## config.mk

```make
export PLATFORM = ihp-sg13g2
export DESIGN_NAME = compute_unit_pipe
export DESIGN_NICKNAME = d
export VERILOG_FILES = /design/src/rtl/compute_unit_pkg.sv /design/src/rtl/cu_alu.sv /design/src/rtl/compute_unit_pipe.sv
export SDC_FILE = /design/constraint.sdc
export NUM_CORES = 1
export LEC_CHECK = 0
export ABC_AREA = 0
export BUFFER_PORTS_ARGS = -buffer_cell sg13g2_buf_2
export CORE_UTILIZATION = 55
export CTS_CLUSTER_DIAMETER = 60
export DETAILED_ROUTE_END_ITERATION = 10
export PLACE_DENSITY = 0.74
export SLEW_MARGIN = 5
export SYNTH_ARGS = -nofsm -noshare
export SYNTH_HDL_FRONTEND = slang
export SYNTH_HIERARCHICAL = 1
export SYNTH_SLANG_ARGS = --single-unit
export TNS_END_PERCENT = 10
```

## constraint.sdc

```tcl
create_clock -name clk -period 3.24 [get_ports clk]
set_input_delay 0.324 -clock clk [delete_from_list [all_inputs] [get_ports clk]]
set_output_delay 0.324 -clock clk [all_outputs]
set_load 0.1 [all_outputs]
```

## src/rtl/compute_unit_pkg.sv

```systemverilog
// Shared opcode encoding, result-flag layout and opcode classification helpers
// for the compute unit pipeline.
package compute_unit_pkg;

   typedef enum logic [3:0] {
      OP_NOP  = 4'h0,
      OP_LOAD = 4'h1,
      OP_ADD  = 4'h2,
      OP_SUB  = 4'h3,
      OP_AND  = 4'h4,
      OP_OR   = 4'h5,
      OP_NOT  = 4'h6,
      OP_XOR  = 4'h7,
      OP_SHL  = 4'h8,
      OP_SHR  = 4'h9,
      OP_CMP  = 4'hA
   } op_e;

   typedef struct packed {
      logic illegal;
      logic carry;
      logic zero;
   } flags_t;

   // LOAD through SHR are the only opcodes that commit to the register file.
   function automatic logic op_writes_rf(input logic [3:0] op);
      return (op >= OP_LOAD) && (op <= OP_SHR);
   endfunction

   function automatic logic op_emits_beat(input logic [3:0] op);
      return op != OP_NOP;
   endfunction

endpackage

```

## src/rtl/cu_alu.sv

```systemverilog
// Combinational ALU: one result word plus carry/borrow and illegal-opcode
// indication for a single instruction.
module cu_alu
   import compute_unit_pkg::*;
#(
   parameter int DATA_W = 8
) (
   input  logic [3:0]        op,
   input  logic [DATA_W-1:0] a,
   input  logic [DATA_W-1:0] b,
   input  logic [DATA_W-1:0] imm,
   output logic [DATA_W-1:0] data,
   output logic              carry,
   output logic              illegal
);

   logic [DATA_W:0] wide;

   always_comb begin
      data    = '0;
      carry   = 1'b0;
      illegal = 1'b0;
      wide    = '0;
      case (op)
         OP_NOP:  data = '0;
         OP_LOAD: data = imm;
         OP_ADD: begin
            wide  = {1'b0, a} + {1'b0, b};
            data  = wide[DATA_W-1:0];
            carry = wide[DATA_W];
         end
         // The extra MSB of the widened difference is the unsigned borrow.
         OP_SUB, OP_CMP: begin
            wide  = {1'b0, a} - {1'b0, b};
            data  = wide[DATA_W-1:0];
            carry = wide[DATA_W];
         end
         OP_AND:  data = a & b;
         OP_OR:   data = a | b;
         OP_NOT:  data = ~a;
         OP_XOR:  data = a ^ b;
         OP_SHL: begin
            data  = {a[DATA_W-2:0], 1'b0};
            carry = a[DATA_W-1];
         end
         OP_SHR: begin
            data  = {1'b0, a[DATA_W-1:1]};
            carry = a[0];
         end
         default: illegal = 1'b1;
      endcase
   end

endmodule

```

## src/rtl/compute_unit_pipe.sv

```systemverilog
// Two-stage compute unit: S1 holds the accepted instruction, EX reads the
// register file, runs the ALU and loads the output register in one edge.
module compute_unit_pipe
   import compute_unit_pkg::*;
#(
   parameter  int DATA_W   = 8,
   parameter  int NUM_REGS = 16,
   localparam int IDX_W    = $clog2(NUM_REGS)
) (
   input  logic              clk,
   input  logic              rst,
   input  logic              in_valid,
   output logic              in_ready,
   input  logic [3:0]        in_op,
   input  logic [IDX_W-1:0]  in_tgt,
   input  logic [IDX_W-1:0]  in_src0,
   input  logic [IDX_W-1:0]  in_src1,
   input  logic [DATA_W-1:0] in_imm,
   output logic              out_valid,
   input  logic              out_ready,
   output logic [DATA_W-1:0] out_data,
   output logic [IDX_W-1:0]  out_tgt,
   output logic              out_zero,
   output logic              out_carry,
   output logic              out_illegal
);

   logic              s1_valid_q, s1_valid_d;
   logic [3:0]        s1_op_q,    s1_op_d;
   logic [IDX_W-1:0]  s1_tgt_q,   s1_tgt_d;
   logic [IDX_W-1:0]  s1_src0_q,  s1_src0_d;
   logic [IDX_W-1:0]  s1_src1_q,  s1_src1_d;
   logic [DATA_W-1:0] s1_imm_q,   s1_imm_d;

   logic              out_valid_q, out_valid_d;
   logic [DATA_W-1:0] out_data_q,  out_data_d;
   logic [IDX_W-1:0]  out_tgt_q,   out_tgt_d;
   flags_t            out_flags_q, out_flags_d;

   logic [DATA_W-1:0] rf_q [NUM_REGS];
   logic [DATA_W-1:0] rf_d [NUM_REGS];

   logic              advance;
   logic              accept;
   logic              execute;
   logic [DATA_W-1:0] alu_data;
   logic              alu_carry;
   logic              alu_illegal;

   assign advance  = !out_valid_q || out_ready;
   assign in_ready = !s1_valid_q || advance;
   assign accept   = in_valid && in_ready;
   assign execute  = advance && s1_valid_q;

   cu_alu #(
      .DATA_W (DATA_W)
   ) u_alu (
      .op      (s1_op_q),
      .a       (rf_q[s1_src0_q]),
      .b       (rf_q[s1_src1_q]),
      .imm     (s1_imm_q),
      .data    (alu_data),
      .carry   (alu_carry),
      .illegal (alu_illegal)
   );

   // S1 is either refilled by a new accept or emptied once EX consumes it.
   always_comb begin
      s1_valid_d = s1_valid_q;
      s1_op_d    = s1_op_q;
      s1_tgt_d   = s1_tgt_q;
      s1_src0_d  = s1_src0_q;
      s1_src1_d  = s1_src1_q;
      s1_imm_d   = s1_imm_q;
      if (accept) begin
         s1_valid_d = 1'b1;
         s1_op_d    = in_op;
         s1_tgt_d   = in_tgt;
         s1_src0_d  = in_src0;
         s1_src1_d  = in_src1;
         s1_imm_d   = in_imm;
      end else if (advance) begin
         s1_valid_d = 1'b0;
      end
   end

   always_comb begin
      out_valid_d = out_valid_q;
      out_data_d  = out_data_q;
      out_tgt_d   = out_tgt_q;
      out_flags_d = out_flags_q;
      if (advance) begin
         out_valid_d = 1'b0;
         if (execute && op_emits_beat(s1_op_q)) begin
            out_valid_d         = 1'b1;
            out_data_d          = alu_data;
            out_tgt_d           = s1_tgt_q;
            out_flags_d.illegal = alu_illegal;
            out_flags_d.carry   = alu_carry;
            out_flags_d.zero    = !alu_illegal && (alu_data == '0);
         end
      end
   end

   always_comb begin
      rf_d = rf_q;
      if (execute && op_writes_rf(s1_op_q)) begin
         rf_d[s1_tgt_q] = alu_data;
      end
   end

   always_ff @(posedge clk) begin
      if (rst) begin
         s1_valid_q  <= 1'b0;
         s1_op_q     <= '0;
         s1_tgt_q    <= '0;
         s1_src0_q   <= '0;
         s1_src1_q   <= '0;
         s1_imm_q    <= '0;
         out_valid_q <= 1'b0;
         out_data_q  <= '0;
         out_tgt_q   <= '0;
         out_flags_q <= '0;
         for (int unsigned i = 0; i < NUM_REGS; i++) begin
            rf_q[i] <= '0;
         end
      end else begin
         s1_valid_q  <= s1_valid_d;
         s1_op_q     <= s1_op_d;
         s1_tgt_q    <= s1_tgt_d;
         s1_src0_q   <= s1_src0_d;
         s1_src1_q   <= s1_src1_d;
         s1_imm_q    <= s1_imm_d;
         out_valid_q <= out_valid_d;
         out_data_q  <= out_data_d;
         out_tgt_q   <= out_tgt_d;
         out_flags_q <= out_flags_d;
         rf_q        <= rf_d;
      end
   end

   assign out_valid   = out_valid_q;
   assign out_data    = out_data_q;
   assign out_tgt     = out_tgt_q;
   assign out_zero    = out_flags_q.zero;
   assign out_carry   = out_flags_q.carry;
   assign out_illegal = out_flags_q.illegal;

endmodule
```

==> Yosys cells after proc, flatten, opt, wreduce, memory -nomap -nowiden <==
Index checks and enable logic that the tools add are counted.
{ "classes": {"n_addsub": 2, "order_cmp": 6, "n_eq_ne": 10, "mux": 15, "n_bitwise": 7, "n_reduce_logical": 18} }
{ "ops": {"columns": ["op", "count"], "rows": [
  ["bitwise mux 128 bit", 1],
  ["case mux 8 bit (9 select lines)", 1],
  ["binary-select mux 8 bit (select 4 bit)", 2],
  ["2-to-1 mux 8 bit", 5],
  ["demux 8 bit (select 4 bit)", 1],
  ["== test 4 x 3 -> 1 bit (second input constant)", 4],
  [">= comparator 5 bit (second input constant)", 3],
  ["NOT 4 -> 5 bit", 3],
  ["== test 4 bit (second input constant)", 3],
  ["OR reduction 11 bit", 1],
  ["adder 8 x 8 -> 9 bit", 1],
  ["subtractor 8 x 8 -> 9 bit", 1],
  ["bitwise AND 8 bit", 1],
  ["== test 4 x 2 -> 1 bit (second input constant)", 2],
  ["zero test 8 bit", 1],
  ["NOT 8 bit", 1],
  ["OR 8 bit", 1],
  ["bitwise XOR 8 bit", 1],
  ["logical AND 1 bit", 7],
  ["< comparator 5 x 1 -> 1 bit (second input constant)", 1],
  ["== test 4 x 1 -> 1 bit (second input constant)", 1],
  [">= comparator 4 x 1 -> 1 bit (second input constant)", 1],
  ["<= comparator 4 bit (second input constant)", 1],
  ["zero test 4 bit", 1],
  ["8 further kinds", 13]
]} }
{ "word_totals": {"register_bits": 169, "in_bits": 28, "elab_cells": 86} }

==> Longest topological paths before layout <==
{ "depth": {"depth_word": 8, "mapped_depth": 17, "mapped_depth_nobuf": 13} }

==> By module <==
Netlist, hierarchy kept.
{ "by_module_without_submodules": {"columns": ["mod", "n_inst", "cells_per_inst", "area_per_inst_um2"], "rows": [
  ["compute_unit_pipe", 1, 978, 17881.5],
  ["cu_alu", 1, 243, 2423.6]
]} }

==> Least setup slack after synthesis <==
Ideal clock, no wire load.
{ "synth_timing": {"path_type": "reg-to-reg", "from": "register s1_src1_q[2]", "to": "register out_flags_q, in the netlist out_zero", "setup_time_ns": 0.126, "t_arrival_ns": 2.292, "required_time_ns": 3.114, "path_slack_ns": 0.822, "path_stages_with_launch": 17, "path_buffers": 3, "synth_period_minus_slack_ns": 2.418, "path_cell_list": "dfrbpq_1 > buf_2 > buf_2 > mux4_1 > a22oi_1 > nand2_1 > nand2b_2 > a221oi_1 > nor4_1 > or3_1 > mux2_1 > nor4_2 > o21ai_1 > buf_1 > nor4_1 > nand4_1 > a21oi_1"} }
{ "synth_between": {"elab_chain_len": 8} }
{ "synth_rtl": {"columns": ["item", "line_no", "text"], "rows": [
  ["start: declaration", "compute_unit_pipe.sv:32", "logic [IDX_W-1:0] s1_src1_q, s1_src1_d;"],
  ["start signal: assignment", "compute_unit_pipe.sv:132", "s1_src1_q <= s1_src1_d;"],
  ["NOT 4 -> 5 bit (implied by the code) (*)", "compute_unit_pipe.sv:60", ".b (rf_q[s1_src1_q]),"],
  ["binary-select mux 8 bit (select 4 bit) (*)", "compute_unit_pipe.sv:60", null],
  ["2-to-1 mux 8 bit (implied by the code) (*) (2 in series)", "compute_unit_pipe.sv:60", null],
  ["subtractor 8 x 8 -> 9 bit, or another cell as far along", "cu_alu.sv:34", "wide = {1'b0, a} - {1'b0, b};"],
  ["case mux 8 bit (9 select lines) (*)", "cu_alu.sv:24", "case (op)"],
  ["net alu_data[7]", "compute_unit_pipe.sv:46", "logic [DATA_W-1:0] alu_data;"],
  ["zero test 8 bit (*)", "compute_unit_pipe.sv:100", "out_flags_d.zero = !alu_illegal && (alu_data == '0);"],
  ["logical AND 1 bit (*)", "compute_unit_pipe.sv:100", null],
  ["end signal: assignment", "compute_unit_pipe.sv:137", "out_flags_q <= out_flags_d;"],
  ["end: declaration", "compute_unit_pipe.sv:38", "flags_t out_flags_q, out_flags_d;"]
]} }
Mark *: on every way through the listed nets, which the timed path passes. The rest lies on a longest branch. The select of a mux whose other input is x is not followed.
A chain may end at the register's enable or synchronous reset.

==> Final worst setup path <==
{ "layout_timing": {"from": "register s1_src0_q[0]", "to": "register rf_q[55] in the netlist's numbering"} }
{ "layout_between": {"elab_chain_len": 7} }
{ "layout_rtl": {"columns": ["item", "line_no", "text"], "rows": [
  ["start: declaration", "compute_unit_pipe.sv:31", "logic [IDX_W-1:0] s1_src0_q, s1_src0_d;"],
  ["start signal: assignment", "compute_unit_pipe.sv:131", "s1_src0_q <= s1_src0_d;"],
  ["NOT 4 -> 5 bit (implied by the code) (*)", "compute_unit_pipe.sv:59", ".a (rf_q[s1_src0_q]),"],
  ["binary-select mux 8 bit (select 4 bit) (*)", "compute_unit_pipe.sv:59", null],
  ["2-to-1 mux 8 bit (implied by the code) (*) (2 in series)", "compute_unit_pipe.sv:59", null],
  ["subtractor 8 x 8 -> 9 bit, or another cell as far along", "cu_alu.sv:34", null],
  ["case mux 8 bit (9 select lines) (*)", "cu_alu.sv:24", null],
  ["net alu_data[7]", "compute_unit_pipe.sv:46", null],
  ["bitwise mux 128 bit (*)", "compute_unit_pipe.sv:108", "rf_d[s1_tgt_q] = alu_data;"],
  ["end signal: assignment", "compute_unit_pipe.sv:138", "rf_q <= rf_d;"],
  ["end: declaration", "compute_unit_pipe.sv:40", "logic [DATA_W-1:0] rf_q [NUM_REGS];"]
]} }
Marks and branches as above.

==> flow_metrics.tcl <==
set metrics [dict create \
    maxSlewHeadroom_pct 72.6 \
    highest_layer "Metal5" \
    power.combinational.fraction_pct 7.4 \
    numPortBuffers 44 \
    dieHeight_um 227 \
    n_antenna_cell 0 \
    max_freq_ghz 0.335 \
    startpoint "s1_src0_q[0]" \
    worst_path_max_delay_cell "sg13g2_dfrbpq_1" \
    critPathRequiredTime_ns 3.48 \
    synthesis_stage_register_bit_count 169 \
    dr_wl_metal3_um 20300 \
    clock-root-buffer "sg13g2_buf_8" \
    clk_pin_slew_ns 0.03 \
    yosysUniqueCellTypes 36 \
    final_min_period_over_clock_period_pct 92.1 \
    multiInputGateArea_mm2 0.0102 \
    std_cell_rows 50 \
    number_of_global_route_vias_before_repair 10300 \
    cp.arrival_ns 3.22 \
    finalNetCount 1522 \
    layout.core_utilization_pct 63.6 \
    drt-pass1-iter-count 5 \
    hold_path_class "input port to register" \
    postCtsHoldBufs 0 \
    critical_path.reg2reg.startpoint "s1_src0_q[0]" \
    detailroute.via_count 10600 \
    min-delay-start "in_imm[2]" \
    critPathMaxStageDelay_ns 0.36 \
    power_density_mw_per_mm2 237 \
    tritoncts_buffer_count 49 \
    sequential_fraction_of_the_synthesis_area_pct 40.8 \
    dp_hpwl_um 35000 \
    cts.sinks 169 \
    maxSlewViolCount 0 \
    floorplan.io_pins 45 \
    setup_crit_end_kind "register" \
    maximum_number_of_pins_on_one_net_before_global_route_repair 17 \
    critPathKind "register to register" \
    leakagePower_uw 0.937 \
    overflow_left_after_global_routing 0 \
    wire_length_of_the_first_global_routing_pass_um 71200 \
    yosysMostFrequentCell "sg13g2_a21oi_1" \
    run_status "complete, but fails checks" \
    gp_congestion 0.504 \
    routed_via_density 7.08 \
    drive_gt1_share_pct 7.00 \
    die_x_um 227 \
    final_number_of_hold_violating_endpoints 0 \
    routed_wire_length_per_instance_um 30.7 \
    yosysWarnings 4 \
    cts_max_level 5 \
    global_route_usage_over_all_layers_pct 11.9 \
    critPathBufInv 4 \
    dr.first_iter.drc_count 839 \
    clock_tree_from_tritoncts "done" \
    synthesis.area_mm2 0.0203 \
    metal4RoutedLength_um 3290 \
    yosys-top-cells-count "187 x sg13g2_a21oi_1, 169 x sg13g2_dfrbpq_1, 158 x sg13g2_o21ai_1" \
    detail_route.wirelength.metal2_um 22400 \
    yosys.area.top_type_share_pct 40.8 \
    worstSkewPairLatency_ns 0.39 \
    share_seq_of_total_power_pct 52.6 \
    critPathTopFamily "buffers and inverters" \
    drc_errors 0 \
    design.core.area_mm2 0.0362 \
    clock_power_share_pct 40.0 \
    area_taken_by_flip_flops_and_latches_mm2 0.00828 \
    route.final.wire_length_um 46100 \
    max_cap_viol_count 0 \
    critPathLaunchType "register" \
    tap-cell-count 0 \
    critical-path-top-cell-by-count "sg13g2_buf_1" \
    netlist_instances 1221 \
    cts_max_path_buffers 3 \
    setup-tns-final_ns 0 \
    clock_skew_ns 0.0181 \
    crit_chain "buf_1 > mux4_1 > a22oi_1 > nand2_1 > buf_1 > nor2_1 > nand3b_1 > nand3_1 > o21ai_1 > nand2_1 > mux2_1 > o21ai_1 > buf_1 > buf_1 > nand4_1 > a21oi_1" \
    drv_fanout 1 \
    dominantRegCellSynth "sg13g2_dfrbpq_1" \
    timing.critical_path.fanout_max 8 \
    ir_worst_vdd_mv 6.31 \
    fillers 1848 \
    ant_nets_after_route 0 \
    floorplan.die_area_mm2 0.0516 \
    post-synth-top-area-cell "sg13g2_dfrbpq_1" \
    initial_antenna_violation_count 0 \
    finalCriticalPeriod_ns 2.98 \
    p_int_uw 4480 \
    swShare_pct 17.9 \
    grt_setup_unrepaired "false" \
    areaGrowthSynthToFinish_pct 13.3 \
    yosys-top-cells-area "sg13g2_dfrbpq_1 41%, sg13g2_mux4_1 12%, sg13g2_a21oi_1 8.4%" \
    timing.final.setup_violations 0 \
    floorplan.initialDensity_pct 56.1 \
    timing_worst_slew_pin_value_ns 0.687 \
    failed_checks "max-fanout violations" \
    synthesis.area_per_instance_um2 16.6 \
    p_sw_uw 974 \
]
power by group through the flow:
stage	Sequential (µW)	Clock (µW)	Combinational [µW]
finish	2870	2180	404
floorplan	2890	0	327
global route	2870	2300	432
detailed placement	2890	0	390
global placement	2890	0	386
CTS	2860	2200	392
cell type report:
type / instances / share of cell area [%]
timing repair buffer: 223 / 7.52
clock buffer: 49 / 6.53
tie: 169 / 5.33
sequential: 169 / 36.0
inverter: 13 / 0.307
clock inverter: 9 / 0.213
multi-input combinational: 869 / 44.1
through the flow:
stage                     area [µm²]  worst slack, ns  total power, µW  hold WS, ns  instances
after CTS                      23000            0.216             5450       0.0982       1499
after detailed placement       21400            0.229             3280        0.292       1441
after floorplan                21500            0.822             3220        0.277       1389
final                          23000            0.257             5450        0.121       1501
after global routing           23000            0.102             5590        0.105       1501
after global placement         21400            0.226             3270        0.289       1441
flip-flops by register name, summed over array words and instances, names as in the netlist, 4 cells and up:
register   flops
s1_op_q        4
rf_q         128
out_tgt        4
s1_imm_q       8
s1_src0_q      4
s1_tgt_q       4
out_data       8
s1_src1_q      4
worst reg2reg max path, stage delays in order (launching register included):
cell	delay, ns
sg13g2_dfrbpq_1	0.36
sg13g2_buf_1	0.27
sg13g2_mux4_1	0.28
sg13g2_a22oi_1	0.10
sg13g2_nand2_1	0.13
sg13g2_buf_1	0.18
sg13g2_nor2_1	0.14
sg13g2_nand3b_1	0.12
sg13g2_nand3_1	0.11
sg13g2_o21ai_1	0.09
sg13g2_nand2_1	0.15
sg13g2_mux2_1	0.16
sg13g2_o21ai_1	0.15
sg13g2_buf_1	0.21
sg13g2_buf_1	0.19
sg13g2_nand4_1	0.12
sg13g2_a21oi_1	0.09
per-layer routing:
layer / up-vias / global-route usage, %
Metal1: 5147 / -
Metal2: 4917 / 29.5
Metal3: 547 / 18.6
Metal4: 18 / 0.636
Metal5: - / 0
cell usage in the layout (no fill, tap or decap), types with 11 or more instances in the layout:
master / instances
sg13g2_buf_16: 16
sg13g2_nand2_1: 109
sg13g2_o21ai_1: 158
sg13g2_inv_1: 22
sg13g2_nand4_1: 137
sg13g2_buf_8: 34
sg13g2_a21oi_1: 187
sg13g2_nor2_1: 23
sg13g2_mux4_1: 64
sg13g2_tiehi: 169
sg13g2_buf_1: 172
sg13g2_dfrbpq_1: 169
sg13g2_nand3_1: 28
sg13g2_and2_1: 15
sg13g2_mux2_1: 11
sg13g2_buf_2: 49
sg13g2_a22oi_1: 43
sg13g2_nor2b_1: 24
sg13g2_nand2b_1: 11
kinds of logic after synthesis:
| logic type | share of synthesized area (%) |
|---|---|
| flops | 40.8 |
| xor+xnor | 0.643 |
| compound gates | 18.9 |
| mux | 13.0 |
| buf+inv | 9.23 |
| simple gates | 17.5 |
| other cells | 0.0357 |
worst paths after layout:
kind | endpoint | slack, ns | depth (start not counted)
max reg2reg | rf_q[55] | 0.26 | 16
min reg2reg | out_illegal | 0.30 | 2
min | s1_imm_q[2] | 0.12 | 3
max | rf_q[55] | 0.26 | 16
timing repair:
action,4_1_cts,5_1_grt
setup endpoints to repair,0,16
setup buffers,0,2
gates resized for setup,0,1
Note: power is estimated with default switching activity, not from simulation.
